## src/rtl/traffic_light_scheduler.sv

```systemverilog
// Traffic light scheduler for a main/side road intersection.
// Sequences MG -> MY -> AR_MS -> SG -> SY -> AR_SM -> MG on backcounter
// expiry, holds main green until a side request is pending, and supports
// a blinking-yellow night mode. All outputs are registered.
module traffic_light_scheduler #(
    parameter int unsigned T_MAIN_GREEN  = 30,
    parameter int unsigned T_MAIN_YELLOW = 3,
    parameter int unsigned T_SIDE_GREEN  = 20,
    parameter int unsigned T_SIDE_YELLOW = 3,
    parameter int unsigned T_ALL_RED     = 2
) (
    input  logic       clk,
    input  logic       rst,
    input  logic       pulse,
    input  logic       cnt_timeout,
    input  logic       side_req,
    input  logic       night,
    output logic       cnt_load,
    output logic [5:0] cnt_init,
    output logic [2:0] main_light,
    output logic [2:0] side_light,
    output logic [2:0] phase
);

    localparam int unsigned CNT_W   = 6;
    localparam int unsigned LIGHT_W = 3;

    localparam logic [LIGHT_W-1:0] L_RED = 3'b100;
    localparam logic [LIGHT_W-1:0] L_YEL = 3'b010;
    localparam logic [LIGHT_W-1:0] L_GRN = 3'b001;
    localparam logic [LIGHT_W-1:0] L_OFF = 3'b000;

    typedef enum logic [2:0] {
        ST_MG    = 3'd0,
        ST_MY    = 3'd1,
        ST_AR_MS = 3'd2,
        ST_SG    = 3'd3,
        ST_SY    = 3'd4,
        ST_AR_SM = 3'd5,
        ST_NIGHT = 3'd6
    } state_e;

    state_e             state_q, state_d;
    logic               boot_q, boot_d;
    logic               pend_q, pend_d;
    logic               blink_q, blink_d;
    logic               load_q, load_d;
    logic [CNT_W-1:0]   init_q, init_d;
    logic [LIGHT_W-1:0] main_q, main_d;
    logic [LIGHT_W-1:0] side_q, side_d;
    logic               timeout_ev;
    logic               pend_now;

    // Dwell time, in seconds, loaded on entry to a timed state.
    function automatic logic [CNT_W-1:0] state_dur(input state_e s);
        logic [CNT_W-1:0] d;
        case (s)
            ST_MG:   d = CNT_W'(T_MAIN_GREEN);
            ST_MY:   d = CNT_W'(T_MAIN_YELLOW);
            ST_SG:   d = CNT_W'(T_SIDE_GREEN);
            ST_SY:   d = CNT_W'(T_SIDE_YELLOW);
            default: d = CNT_W'(T_ALL_RED);
        endcase
        return d;
    endfunction

    // Expiry only counts when no load is in flight and outside night mode.
    assign timeout_ev = cnt_timeout && !load_q && !boot_q && (state_q != ST_NIGHT);
    assign pend_now   = pend_q || side_req;

    // Next-state, counter load, request latch and blink computation.
    always_comb begin
        state_d = state_q;
        boot_d  = 1'b0;
        pend_d  = pend_now;
        blink_d = blink_q;
        load_d  = 1'b0;
        init_d  = init_q;

        if (boot_q) begin
            // First cycle out of reset: arm the all-red clearance in AR_SM.
            load_d = 1'b1;
            init_d = CNT_W'(T_ALL_RED);
        end else if (state_q == ST_NIGHT) begin
            if (pulse) begin
                if (!night) begin
                    state_d = ST_AR_SM;
                    load_d  = 1'b1;
                    init_d  = CNT_W'(T_ALL_RED);
                end else begin
                    blink_d = !blink_q;
                end
            end
        end else if (timeout_ev) begin
            if (night) begin
                state_d = ST_NIGHT;
                blink_d = 1'b1;
            end else begin
                case (state_q)
                    ST_MG:    state_d = pend_now ? ST_MY : ST_MG;
                    ST_MY:    state_d = ST_AR_MS;
                    ST_AR_MS: state_d = ST_SG;
                    ST_SG:    state_d = ST_SY;
                    ST_SY:    state_d = ST_AR_SM;
                    default:  state_d = ST_MG;
                endcase
                load_d = 1'b1;
                init_d = state_dur(state_d);
                // Serving the side road consumes the pending request.
                if (state_d == ST_SG) begin
                    pend_d = 1'b0;
                end
            end
        end
    end

    // Light pattern follows the next state so lights and phase update together.
    always_comb begin
        main_d = L_RED;
        side_d = L_RED;
        case (state_d)
            ST_MG: begin
                main_d = L_GRN;
                side_d = L_RED;
            end
            ST_MY: begin
                main_d = L_YEL;
                side_d = L_RED;
            end
            ST_SG: begin
                main_d = L_RED;
                side_d = L_GRN;
            end
            ST_SY: begin
                main_d = L_RED;
                side_d = L_YEL;
            end
            ST_NIGHT: begin
                main_d = blink_d ? L_YEL : L_OFF;
                side_d = blink_d ? L_YEL : L_OFF;
            end
            default: begin
                main_d = L_RED;
                side_d = L_RED;
            end
        endcase
    end

    // State and output registers with synchronous reset.
    always_ff @(posedge clk) begin
        if (rst) begin
            state_q <= ST_AR_SM;
            boot_q  <= 1'b1;
            pend_q  <= 1'b0;
            blink_q <= 1'b0;
            load_q  <= 1'b0;
            init_q  <= '0;
            main_q  <= L_RED;
            side_q  <= L_RED;
        end else begin
            state_q <= state_d;
            boot_q  <= boot_d;
            pend_q  <= pend_d;
            blink_q <= blink_d;
            load_q  <= load_d;
            init_q  <= init_d;
            main_q  <= main_d;
            side_q  <= side_d;
        end
    end

    assign cnt_load   = load_q;
    assign cnt_init   = init_q;
    assign main_light = main_q;
    assign side_light = side_q;
    assign phase      = state_q;

endmodule

```

## config.mk

```make
export PLATFORM = asap7
export DESIGN_NAME = traffic_light_scheduler
export DESIGN_NICKNAME = d
export VERILOG_FILES = /design/src/rtl/traffic_light_scheduler.sv
export SDC_FILE = /design/constraint.sdc
export NUM_CORES = 1
export LEC_CHECK = 0
export ABC_AREA = 1
export ABC_CLOCK_PERIOD_IN_PS = 170
export BUFFER_PORTS_ARGS = -buffer_cell BUFx2_ASAP7_75t_R
export CORE_UTILIZATION = 50
export CORNER = BC
export CTS_CLUSTER_DIAMETER = 8
export DETAILED_ROUTE_END_ITERATION = 12
export GPL_ROUTABILITY_DRIVEN = 0
export PLACE_DENSITY = 0.74
export RECOVER_POWER = 50
export SLEW_MARGIN = 0
export SYNTH_ARGS = -nofsm -noshare
export SYNTH_HDL_FRONTEND = slang
export SYNTH_SLANG_ARGS = --single-unit
```

## constraint.sdc

```tcl
# times in ps, capacitances in fF
create_clock -name clk -period 170 [get_ports clk]
set_input_delay 17 -clock clk [delete_from_list [all_inputs] [get_ports clk]]
set_output_delay 17 -clock clk [all_outputs]
set_load 2 [all_outputs]
```

## asap7_excerpts/config.mk

```make
# From asap7/config.mk (excerpt)
# A value set with ?= is a default, which the design's own settings replace.
export DONT_USE_CELLS          = *x1p*_ASAP7* *xp*_ASAP7*
export DONT_USE_CELLS          += SDF* ICG*
export IO_PLACER_H             ?= M4
export IO_PLACER_V             ?= M5
export MIN_ROUTING_LAYER       ?= M2
export MIN_CLK_ROUTING_LAYER   ?= M4
export MAX_ROUTING_LAYER       ?= M7
```

## asap7_excerpts/tech.lef

```lef
# From asap7/lef/asap7_tech_1x_201209.lef (excerpt)
LAYER M2
  TYPE ROUTING ;
  DIRECTION HORIZONTAL ;
  WIDTH 0.018 ;
  PITCH 0.045 0.036 ;
END M2
LAYER M3
  TYPE ROUTING ;
  DIRECTION VERTICAL ;
  PITCH 0.036 ;
  WIDTH 0.018 ;
END M3
LAYER M4
  TYPE ROUTING ;
  DIRECTION HORIZONTAL ;
  PITCH 0.048 ;
  WIDTH 0.024 ;
END M4
LAYER M5
  TYPE ROUTING ;
  DIRECTION VERTICAL ;
  PITCH 0.048 ;
  WIDTH 0.024 ;
END M5
LAYER M6
  TYPE ROUTING ;
  DIRECTION HORIZONTAL ;
  PITCH 0.064 ;
  WIDTH 0.032 ;
END M6
LAYER M7
  TYPE ROUTING ;
  DIRECTION VERTICAL ;
  PITCH 0.064 ;
  WIDTH 0.032 ;
  TYPE ROUTING ;
  DIRECTION VERTICAL ;
END M7
# From asap7/lef/asap7sc7p5t_28_R_1x_220121a.lef (excerpt)
SITE asap7sc7p5t
  CLASS CORE ;
  SIZE 0.054 BY 0.270 ;
END asap7sc7p5t
```

## asap7_excerpts/setRC.tcl

```tcl
# From asap7/setRC.tcl (excerpt)
# kohm/um and fF/um, for estimates until the routed wires are extracted.
set_layer_rc -layer M2 -resistance 4.62311E-02 -capacitance 1.84542E-01
set_layer_rc -layer M3 -resistance 3.63251E-02 -capacitance 1.53955E-01
set_layer_rc -layer M4 -resistance 2.03083E-02 -capacitance 1.89434E-01
set_layer_rc -layer M5 -resistance 1.93005E-02 -capacitance 1.71593E-01
set_layer_rc -layer M6 -resistance 1.18619E-02 -capacitance 1.76146E-01
set_layer_rc -layer M7 -resistance 1.25311E-02 -capacitance 1.47030E-01
set_wire_rc -signal -resistance 3.23151E-02 -capacitance 1.73323E-01
set_wire_rc -clock -resistance 5.13971E-02 -capacitance 1.44549E-01
```

## asap7_excerpts/cells.lib

```liberty
/* An excerpt, not the whole library; the values are those that the flow read. It holds, for a
   selection of cell families, the type with the most total area after synthesis of the first run.
   It also covers part of the worst setup path after synthesis of the first run. Delay tables are
   given for some arcs of that path. Units and nominal conditions, the same in each file, are given
   once. Other cells, attributes and tables are omitted. */
/* asap7/lib/NLDM/asap7sc7p5t_AO_RVT_FF_nldm_211120.lib.gz */
library (asap7sc7p5t_AO_RVT_FF_nldm_211120) {
  delay_model : table_lookup;
  capacitive_load_unit (1,ff);
  leakage_power_unit : "1pW";
  time_unit : "1ps";
  voltage_unit : "1V";
  nom_temperature : 0;
  nom_voltage : 0.77;
  operating_conditions (PVT_0P77V_0C) {
    process : 1;
    temperature : 0;
    voltage : 0.77;
  }
  lu_table_template (delay_template_7x7_x1) {
    variable_1 : input_net_transition;
    variable_2 : total_output_net_capacitance;
  }
  cell (AOI21x1_ASAP7_75t_R) {
    area : 0.11664;
    pin (Y) {
      direction : output;
      function : "(!A1 * !B) + (!A2 * !B)";
      timing () {
        related_pin : "A1";
        timing_sense : negative_unate;
        timing_type : combinational;
        cell_rise (delay_template_7x7_x1) {
          index_1 ("5, 10, 20, 40, 80, 160, 320");
          index_2 ("0.36, 0.72, 1.44, 2.88, 5.76, 11.52, 23.04");
          values ( \
            "5.96814, 7.00437, 8.97875, 12.7661, 20.1556, 34.7842, 63.9627", \
            "6.90835, 8.06032, 10.0689, 13.8955, 21.3279, 36.0135, 65.1987", \
            "8.19471, 9.52115, 11.8893, 16.1288, 23.6446, 38.3999, 67.5834", \
            "10.0914, 11.7436, 14.5985, 19.5889, 28.0893, 42.9824, 72.2318", \
            "12.8026, 14.9031, 18.5292, 24.7752, 35.0048, 51.9836, 82.2085", \
            "16.9301, 19.694, 24.4606, 32.3027, 45.0723, 65.3918, 100.019", \
            "23.0616, 26.7893, 33.0203, 43.1364, 59.5542, 85.3671, 126.967" \
          );
        }
      }
    }
    pin (A1) {
      direction : input;
      capacitance : 1.23979;
    }
    pin (A2) {
      direction : input;
      capacitance : 1.08977;
    }
    pin (B) {
      direction : input;
      capacitance : 1.24162;
    }
  }
}
/* asap7/lib/NLDM/asap7sc7p5t_OA_RVT_FF_nldm_211120.lib.gz */
library (asap7sc7p5t_OA_RVT_FF_nldm_211120) {
  cell (OAI21x1_ASAP7_75t_R) {
    area : 0.11664;
    leakage_power () {
      value : 91.5746;
    }
    pin (Y) {
      direction : output;
      function : "(!A1 * !A2) + (!B)";
    }
    pin (A1) {
      direction : input;
      capacitance : 1.23921;
    }
    pin (A2) {
      direction : input;
      capacitance : 1.07892;
    }
    pin (B) {
      direction : input;
      capacitance : 1.37889;
    }
  }
}
/* asap7/lib/NLDM/asap7sc7p5t_SIMPLE_RVT_FF_nldm_211120.lib.gz */
library (asap7sc7p5t_SIMPLE_RVT_FF_nldm_250407) {
  cell (NOR2x1_ASAP7_75t_R) {
    area : 0.08748;
    cell_leakage_power : 45.8729;
    leakage_power () {
      value : 45.8729;
    }
    pin (Y) {
      direction : output;
      function : "(!A * !B)";
    }
    pin (A) {
      direction : input;
      capacitance : 1.08944;
    }
    pin (B) {
      direction : input;
      capacitance : 1.10419;
    }
  }
}
/* asap7/lib/NLDM/asap7sc7p5t_SEQ_RVT_FF_nldm_220123.lib */
library (asap7sc7p5t_SEQ_RVT_FF_nldm_220123) {
  lu_table_template (delay_template_7x7) {
    variable_1 : input_net_transition;
    variable_2 : total_output_net_capacitance;
  }
  cell (DFFHQNx1_ASAP7_75t_R) {
    area : 0.2916;
    leakage_power () {
      value : 150.698;
    }
    pin (QN) {
      direction : output;
      function : "IQN";
      timing () {
        related_pin : "CLK";
        timing_sense : non_unate;
        timing_type : rising_edge;
        cell_rise (delay_template_7x7) {
          index_1 ("5, 10, 20, 40, 80, 160, 320");
          index_2 ("0.72, 1.44, 2.88, 5.76, 11.52, 23.04, 46.08");
          values ( \
            "33.7549, 37.0862, 42.5329, 51.6495, 67.6078, 98.0141, 158.312", \
            "35.3278, 38.6193, 44.0722, 53.2093, 69.1807, 99.5755, 159.863", \
            "37.8917, 41.225, 46.6707, 55.7888, 71.7458, 102.15, 162.447", \
            "41.5975, 44.9369, 50.3807, 59.4977, 75.4545, 105.863, 166.15", \
            "46.4214, 49.7606, 55.2055, 64.3239, 80.2705, 110.691, 170.977", \
            "52.6827, 56.0193, 61.4665, 70.5944, 86.5556, 116.977, 177.287", \
            "60.1412, 63.481, 68.9239, 78.0464, 94.0076, 124.42, 184.711" \
          );
        }
      }
    }
    pin (CLK) {
      direction : input;
      capacitance : 0.52201;
    }
    pin (D) {
      direction : input;
      capacitance : 0.62135;
    }
    ff (IQN,IQNN) {
      clocked_on : "CLK";
      next_state : "!D";
    }
  }
}
```

### The excerpt's cells in the synthesized netlist of the first run

Cells by type
* DFFHQNx1: number 17, area 4.957 sq um
* NOR2x1: number 19, area 1.662 sq um
* OAI21x1: number 12, area 1.400 sq um
* AOI21x1: number 10, area 1.166 sq um
* other types (23): number 72, area 6.299 sq um
* total: number 130, area 15.484 sq um

### Slew, load and delay along the worst setup path after synthesis of the first run

No wires, ideal clock.

* path kind: reg2reg
* clock arrival at the launching flip-flop: 0.0 ps

Arcs
* DFFHQNx1: pins CLK -> QN, edges rise -> rise, input slew 0.0 ps, fanout 4, load 5.87 fF, cell delay 50.4 ps
* INVx2: pins A -> Y, edges rise -> fall, input slew 42.6 ps, fanout 7, load 9.86 fF, cell delay 25.0 ps
* OAI21x1: pins A1 -> Y, edges fall -> rise, input slew 32.4 ps, fanout 2, load 1.30 fF, cell delay 16.0 ps
* INVx1: pins A -> Y, edges rise -> fall, input slew 19.3 ps, fanout 2, load 1.71 fF, cell delay 10.8 ps
* NOR2x1: pins B -> Y, edges fall -> rise, input slew 13.1 ps, fanout 2, load 1.92 fF, cell delay 11.5 ps
* INVx1: pins A -> Y, edges rise -> fall, input slew 15.9 ps, fanout 1, load 1.24 fF, cell delay 8.6 ps
* AOI21x1: pins A1 -> Y, edges fall -> rise, input slew 10.2 ps, fanout 4, load 5.26 fF, cell delay 20.1 ps
* NOR2x1: pins A -> Y, edges rise -> fall, input slew 36.0 ps, fanout 1, load 1.09 fF, cell delay 14.7 ps
* AND3x4: pins A -> Y, edges fall -> fall, input slew 16.0 ps, fanout 2, load 1.72 fF, cell delay 19.7 ps
* NOR2x1: pins B -> Y, edges fall -> rise, input slew 7.8 ps, fanout 1, load 0.62 fF, cell delay 6.5 ps

* arrival time: 183.2 ps
* data required time: 154.6 ps
* slack: -28.6 ps

==> metrics, run 1 <==
status complete, but fails checks; failing checks setup timing; Bufs and invs on worst path 3; DRT iter0 DRCs 11; distinct cell type count after synthesis 27; Die Wd between 7 and 8 µm; f_max between 5 and 6 GHz; CTS tree done; Peak VDD IR 10.1 mV; Hold Crit Class in2reg; post-DP HPWL 244 µm; remaining antenna violation count 0; min Tclk post-route 188 ps; die footprint between 50 and 60 µm²; Total GRT Usage about 7%; ant diodes 0; post-synth top area share approximately 32%; fraction of registers with async set/reset 0%; critical path arrival 214 ps; Max-cap violations 0; Synth-to-Final Area Change 48.2%; Die H roughly 7.6 µm; total CTS buffers 3; clk slew on worst S/H paths between 20 and 25 ps; per-cell routed wire length 1.31 µm; Synth area leaders DFFHQNx1 32%, NOR2x1 11%, OAI21x1 9.0%, AOI21x1 7.5%, INVx1 7.3%; num ports 22; Crit Path Class reg2reg; Worst-Skew Late Latency 33 ps; Hold Fails Final Rpt 0; CP Capture Type flop; Leak between 15 and 20 nW; Setup TNS Final -97.9 ps; CP Cell Sequence BUFx6f, BUFx4f, NAND2x2, AOI21x1, NOR2x1, INVx1, AOI21x1, NOR2x1, AND3x4, NOR2x1; CP Launch Type flop; Crit-path slowest cell DFFHQNx1; top cell family by delay on the critical path simple AND/OR/NAND/NOR gates; Worst Clk Skew ~2.4 ps; Inst Count DP 219; H-tree level count 1; ys flop type DFFHQNx1; Syn Area/Cell 0.119 µm²; Final period util 111%; grt ovf 0; Synth area leader DFFHQNx1; setup violators final 11; CORE AREA roughly 30 µm²; critical path data required time about 200 ps; Post-synth top cells 26 x INVx1, 19 x NOR2x1, 17 x DFFHQNx1; Power Total 0.385 mW; Sinks on Clock Net 17; Final Cell Area approximately 23 µm²; # nets final between 200 and 250; P per Cell Area 16800 nW/µm²; vias in the first global route 1228; worst rel slew slack about 84%; setup ws final -18.4 ps; Remaining DRCs 0; largest net degree at the start of global routing 11; Post-Synthesis Cell Area roughly 15 µm²; crit-path max FO 5; Finished Layout Cells 235; most frequent cell on the critical path NOR2x1; share of cells above drive strength 1 between 40% and 50%; syn_nets 136; root buffer selected by CTS BUFx2; 1st-pass router iterations 2; synthesized instance count 130; post-synthesis sequential area ratio between 30% and 40%; RR Startpoint phase[0]; Pins Over Slew Limit 0; most frequent cell after synthesis INVx1; Seq cells post-synth 17; global-route wire length before repair slightly above 500 µm; Vias/cell 5.24; hold_sp rst; row count 20; hold slack final 1.96 ps; Core Util, Final 77.2%; DP Area around 21 µm²; Starting Density 52.1%; WL final roughly 310 µm; Synth warnings 1; crit-path max cell delay around 40 ps; Vias around 1.2k; CP Launch Point phase[0]; setup repair after global routing missed its margin yes; clock buffer depth 2; Placement Setup Slack -19.7 ps; Port Buffers 20; Slew @ Worst Pin 50.5 ps
-- final timing paths --
| kind | end | slack, ps | cells after the start |
|---|---|---|---|
| worst max-delay path | side_light[2] | -18 | 10 |
| worst min-delay path | boot_q | 2 | 2 |
| worst max register to register | side_light[2] | -18 | 10 |
| worst min register to register | cnt_init[1] | 41 | 1 |
-- what timing repair did --
| item | 4_1_cts | 5_1_grt |
|---|---|---|
| endpoints found under the setup margin | 11 | 13 |
| hold buffers | 1 | 0 |
| pin swaps | 9 | 10 |
| setup buffers | 9 | 4 |
| gates resized for setup | 5 | 5 |
| hold endpoints to repair | 4 | 0 |
-- sequential cells by signal, summed over array words and instances (netlist names) --
signal	count
main_light	3
pend_q	1
boot_q	1
cnt_load	1
side_light	3
blink_q	1
phase	3
cnt_init	4
-- area by class of cell --
type,instances,area [µm²]
tie,1,0.0437
multi-input combinational,77,8.88
clock buffer,4,0.452
tap,40,1.17
timing repair buffer,66,5.90
fill,156,6.79
sequential,17,4.97
inverter,30,1.53
-- per-layer routing --
layer	vias up	share of wire [%]	routed length (µm)	global-route usage, %
M2	644	37	113	14.0
M5	0	2.9	9	2.11
M4	15	6.1	19	2.21
M3	50	54	166	15.0
M7	-	0	0	0
M6	0	0	0	0
M1	523	-	-	-
-- logic make-up after synthesis --
group | count (synthesis) | share of synthesized area, %
AND/OR/NAND/NOR | 46 | 32.4
buffers and inverters | 35 | 12.3
AO/OA/AOI/OAI | 31 | 23.0
flip-flops | 17 | 32.0
other | 1 | 0.282
-- placed cells by master, fill, tap and decap left out --
cell / instances
AND2x2: 2
AND2x4: 1
AND3x1: 1
AND3x4: 1
AO21x1: 2
AO21x2: 1
AOI21x1: 10
AOI221x1: 1
BUFx12: 1
BUFx2: 24
BUFx3: 37
BUFx4f: 1
BUFx6f: 7
DFFHQNx1: 16
DFFHQNx2: 1
INVx1: 25
INVx2: 2
INVx4: 1
INVx6: 2
NAND2x1: 10
NAND2x2: 3
NAND3x1: 1
NAND3x2: 1
NOR2x1: 17
NOR2x2: 5
NOR3x1: 2
NOR3x2: 1
OA211x2: 1
OA21x2: 4
OAI21x1: 12
OR4x1: 1
TIELOx1: 1
-- power by group --
group	internal (mW)	leakage, nW	switching, mW
combinational	0.0520	13.5	0.0587
sequential	0.157	2.64	0.00401
clock	0.0635	0.359	0.0500
total	0.273	16.5	0.113
Note: power is estimated with default switching activity, not from simulation.
==> run 2: changes to the inputs <==
Settings changed: CTS_CLUSTER_SIZE from default to 30, PLACE_DENSITY 0.74 to 0.77, REMOVE_ABC_BUFFERS from default to 1.
==> metrics, run 2 (synthesis gave the netlist of run 1 again) <==
most frequent cells in the layout 36 x BUFx3, 25 x INVx1, 25 x BUFx2, 18 x NOR2x1, 17 x DFFHQNx1; num ports 22; max reg flops 4; CP Launch Point phase[0]; critical path data required time just under 200 ps; Synth-to-Final Area Change 46.0%; setup repair after global routing missed its margin yes; 1st-pass router iterations 2; Die Wd around 7.6 µm; most frequent cell on the critical path OAI21x1; crit-path max FO 4; vias in the first global route about 1.2k; largest net degree at the start of global routing 11; Power Total slightly below 0.4 mW; per-cell routed wire length between 1 and 1.5 µm; Core Util, Final approximately 76%; status complete, but fails checks; Worst Clk Skew roughly 2.6 ps; post-DP HPWL ~250 µm; WL final between 300 and 400 µm; Port Buffers 20; Total GRT Usage 7.08%; CTS tree done; setup ws final -16.5 ps; top cell family by delay on the critical path compound AO/OA/AOI/OAI gates; Pins Over Slew Limit 0; hold slack final approximately 7.7 ps; CP Capture Type flop; Bufs and invs on worst path 3; Crit-path slowest cell DFFHQNx1; failing checks setup timing; remaining antenna violation count 0; fill count 144; Die H between 7 and 8 µm; global-route wire length before repair about 530 µm; f_max 5.36 GHz; Peak VDD IR around 8.3 mV; DRT iter0 DRCs 16; row count 20; Hold Crit Class in2reg; share of cells above drive strength 1 roughly 47%; Crit Path Class reg2reg; most common cell after layout, fill and taps aside BUFx3; Max-cap violations 0; setup violators final 7; die footprint 57.2 µm²; grt ovf 0; Final period util 110%; Starting Density 52.1%; ant diodes 0; critical path arrival 209 ps; Hold Fails Final Rpt 0; H-tree level count 1; Worst-Skew Late Latency between 30 and 40 ps; Vias/cell roughly 5.3; CP Cell Sequence BUFx6f, INVx6, NOR3x2, BUFx6f, OAI21x1, OAI21x1, AOI21x1, NOR3x1, OAI21x1; Placement Setup Slack -22.2 ps; clk slew on worst S/H paths 23 ps; Vias between 1k and 1.5k; P per Cell Area 17000 nW/µm²; min Tclk post-route roughly 190 ps; hold_sp rst; CORE AREA just under 30 µm²; worst rel slew slack 82.9%; root buffer selected by CTS BUFx2; Sinks on Clock Net 17; Remaining DRCs 0; CP Launch Type flop; # nets final 201; clock buffer depth 2; RR Startpoint phase[0]; Leak around 16 nW; crit-path max cell delay between 40 and 50 ps; Slew @ Worst Pin between 50 and 60 ps; total CTS buffers 3
run 2: cell type report:
cell class	count	area, µm²	share of cell area, %
flip-flops and latches	17	4.96	21.9
multi-input cells	77	8.76	38.7
inverters	30	1.46	6.45
clock buffers	4	0.452	2.00
repair buffers	65	5.77	25.5
tie cells	1	0.0437	0.193
well taps	40	1.17	5.16
run 2: path summary, 6_finish.rpt:
check / slack [ps] / cells past startpoint / to
setup reg to reg: -17 / 9 / main_light[2]
setup / recovery: -17 / 9 / main_light[2]
hold reg to reg: 42 / 1 / cnt_init[1]
hold / removal: 8 / 3 / cnt_load
run 2: worst min-delay path, stage by stage:
cell and delay, ps:
BUFx2 10, BUFx2 17, NOR2x1 10
run 2: metal layers:
| layer | global-route usage (%) | wire length, µm | up-vias |
|---|---|---|---|
| M1 | - | - | 521 |
| M2 | 14.0 | 108 | 638 |
| M3 | 16.1 | 173 | 69 |
| M4 | 1.71 | 22 | 19 |
| M5 | 2.33 | 11 | 0 |
| M6 | 0 | 0 | 0 |
| M7 | 0 | 0 | - |
run 2: power breakdown:
part / switching, mW / leakage (nW) / total (mW) / internal (mW)
clock network: 0.0499 / 0.359 / 0.113 / 0.0635
registers: 0.00335 / 2.62 / 0.160 / 0.157
logic: 0.0583 / 12.9 / 0.111 / 0.0522
run 2: repair_timing:
| item | 4_1_cts | 5_1_grt |
|---|---|---|
| endpoints found under the setup margin | 9 | 14 |
| setup buffers | 4 | 5 |
| pin swaps | 11 | 12 |
| endpoints found under the hold margin | 4 | 0 |
| resized for setup | 5 | 1 |
| hold buffers | 2 | 0 |
run 2: per-stage QoR:
step / setup TNS, ps / cells / instance area (µm²)
floorplan: -229 / 125 / 15.0
global placement: -95.2 / 221 / 21.1
detailed placement: -122 / 221 / 21.1
CTS: -68.3 / 230 / 22.2
global route: -137 / 234 / 22.6
finish: -80.4 / 234 / 22.6
==> run 3: changes to the inputs <==
Settings changed: ABC_AREA 1 to default, CORE_UTILIZATION 50 to 49, PLACE_DENSITY 0.77 to 0.76.
==> metrics, run 3 <==
P per Cell Area about 19000 nW/µm²; Syn Area/Cell approximately 0.13 µm²; setup ws final -4.22 ps; Starting Density between 50 and 60%; Reg2Reg Setup Slack -4 ps; Power Total 0.333 mW; failing checks setup timing; Total GRT Usage 5.94%; crit-path max FO 6; crit-path max cell delay 41 ps; Pins Over Slew Limit 0; Post-Synthesis Cell Area around 14 µm²; CORE AREA 26.9 µm²; worst rel slew slack about nine tenths; clk slew on worst S/H paths between 20 and 25 ps; Port Buffers 20; CTS tree done; M4 routed WL 23 µm; Core Util, Final between 60% and 70%; critical path data required time 196 ps; die footprint ~53 µm²; most common cell after layout, fill and taps aside BUFx2; total CTS buffers 3; WL final between 200 and 250 µm; 1st-pass router iterations 2; status complete, but fails checks; share of cells above drive strength 1 52.1%; Slew @ Worst Pin about 35 ps; Crit-path slowest cell DFFHQNx1; per-cell routed wire length between 1 and 1.5 µm; M2 WL approximately 99 µm; Die Wd roughly 7.3 µm; Max-cap violations 0; Final Cell Area 17.9 µm²; # nets final about 150; CP Capture Type flop; Post-synth top cells 21 x INVx1, 17 x DFFHQNx1, 9 x OA21x2; M3 wire len between 100 and 150 µm; CP Launch Type flop; hold slack final about 1.4 ps; critical path arrival 200 ps; DP Area between 15 and 20 µm²; largest net degree at the start of global routing 12; Sinks on Clock Net 17; Vias/cell between 5 and 6; root buffer selected by CTS BUFx2; Final period util 102%; Peak VDD IR between 7 and 8 mV; post-synthesis sequential area ratio 35.9%; synthesized instance count ~110; clock buffer depth 2; Leak 11.6 nW; ant diodes 0; grt ovf 0; most frequent cells in the layout 25 x BUFx2, 21 x INVx1, 15 x DFFHQNx1, 15 x BUFx3, 9 x OA21x2; global-route wire length before repair 397 µm; CP Cell Sequence BUFx6f, BUFx3, BUFx3, NOR2x1, AOI21x1, OA211x2, OA21x2, AND2x2; top cell family by delay on the critical path compound AO/OA/AOI/OAI gates; num ports 22; fill count 140; Bufs and invs on worst path 3; Finished Layout Cells roughly 180; vias in the first global route around 940; Crit Path Class reg2reg; fraction of registers with async set/reset 0%; f_max 5.74 GHz; Synth-to-Final Area Change 29.7%; Inst Count DP between 150 and 200; max reg flops 4; H-tree level count 1; DRT iter0 DRCs 11; Worst Clk Skew a little under 2 ps; distinct cell type count after synthesis 29; setup violators final 5; top layer in use M5; most frequent cell on the critical path BUFx3; Synth warnings 1; post-synth top area share roughly 36%; Placement Setup Slack -8.62 ps; Seq cells post-synth 17; Hold Crit Class in2reg; Hold Fails Final Rpt 0; min Tclk post-route about 170 ps; Synth area leader DFFHQNx1; post-DP HPWL ~200 µm; Synth area leaders DFFHQNx1 36%, INVx1 6.7%, OA21x2 6.7%, NOR2x1 5.1%, OA211x2 5.1%; row count 19; Setup TNS Final -14.5 ps; setup repair after global routing missed its margin yes; Die H between 7 and 8 µm; Worst-Skew Late Latency 33 ps; remaining antenna violation count 0; Remaining DRCs 0; ys flop type DFFHQNx1; Vias just over 1k; most frequent cell after synthesis INVx1
## run 3: cell count changes after synthesis, sizes merged, moves of 4 or more
cell / delta
NAND2: -9
OA211: +5
INV: -8
OR3: +5
AOI21: -8
OAI21: -12
OA21: +5
AND2: +4
NOR2: -13
## run 3: worst paths after layout
kind,cells after the start,startpoint,to
max,8,phase[1],side_light[0]
min,2,side_req,pend_q
max reg2reg,8,phase[1],side_light[0]
min reg2reg,2,pend_q,pend_q
## run 3: kinds of logic after synthesis
group / count (synthesis) / share of synthesized area (%)
compound gates: 29 / 27.8
simple gates: 33 / 22.7
other cells: 1 / 0.317
xor+xnor: 1 / 1.27
buf+inv: 28 / 11.9
flops: 17 / 35.9
## run 3: worst reg2reg max path, stage by stage, from the launching register on
cell,delay [ps]
DFFHQNx1,41
BUFx6f,17
BUFx3,16
BUFx3,13
NOR2x1,10
AOI21x1,12
OA211x2,25
OA21x2,19
AND2x2,15
## run 3: cell type report
| class | count | area [µm²] | share of cell area (%) |
|---|---|---|---|
| Clock buffer | 4 | 0.292 | 1.63 |
| Inverter | 22 | 0.977 | 5.46 |
| Multi-Input combinational cell | 63 | 7.20 | 40.3 |
| Sequential cell | 17 | 4.99 | 27.9 |
| Tap cell | 38 | 1.11 | 6.19 |
| Tie cell | 1 | 0.0437 | 0.244 |
| Timing Repair Buffer | 39 | 3.28 | 18.3 |
## run 3: layer usage
metal / GRT usage [%] / vias to the layer above
M1: - / 430
M2: 14.1 / 531
M3: 10.6 / 59
M4: 2.27 / 17
M5: 2.33 / 0
M6: 0 / 0
M7: 0 / -
## run 3: report_power, final
| group | switching [mW] | leakage, nW | internal, mW |
|---|---|---|---|
| logic | 0.0440 | 8.71 | 0.0451 |
| registers | 0.00519 | 2.68 | 0.159 |
| clock network | 0.0477 | 0.174 | 0.0315 |
| total | 0.0969 | 11.6 | 0.236 |
## run 3: timing repair
item	CTS	global route
setup buffers	1	2
hold endpoints to repair	2	0
setup endpoints to repair	6	6
hold buffers	1	0
gates resized for setup	2	2
pin swaps	2	5
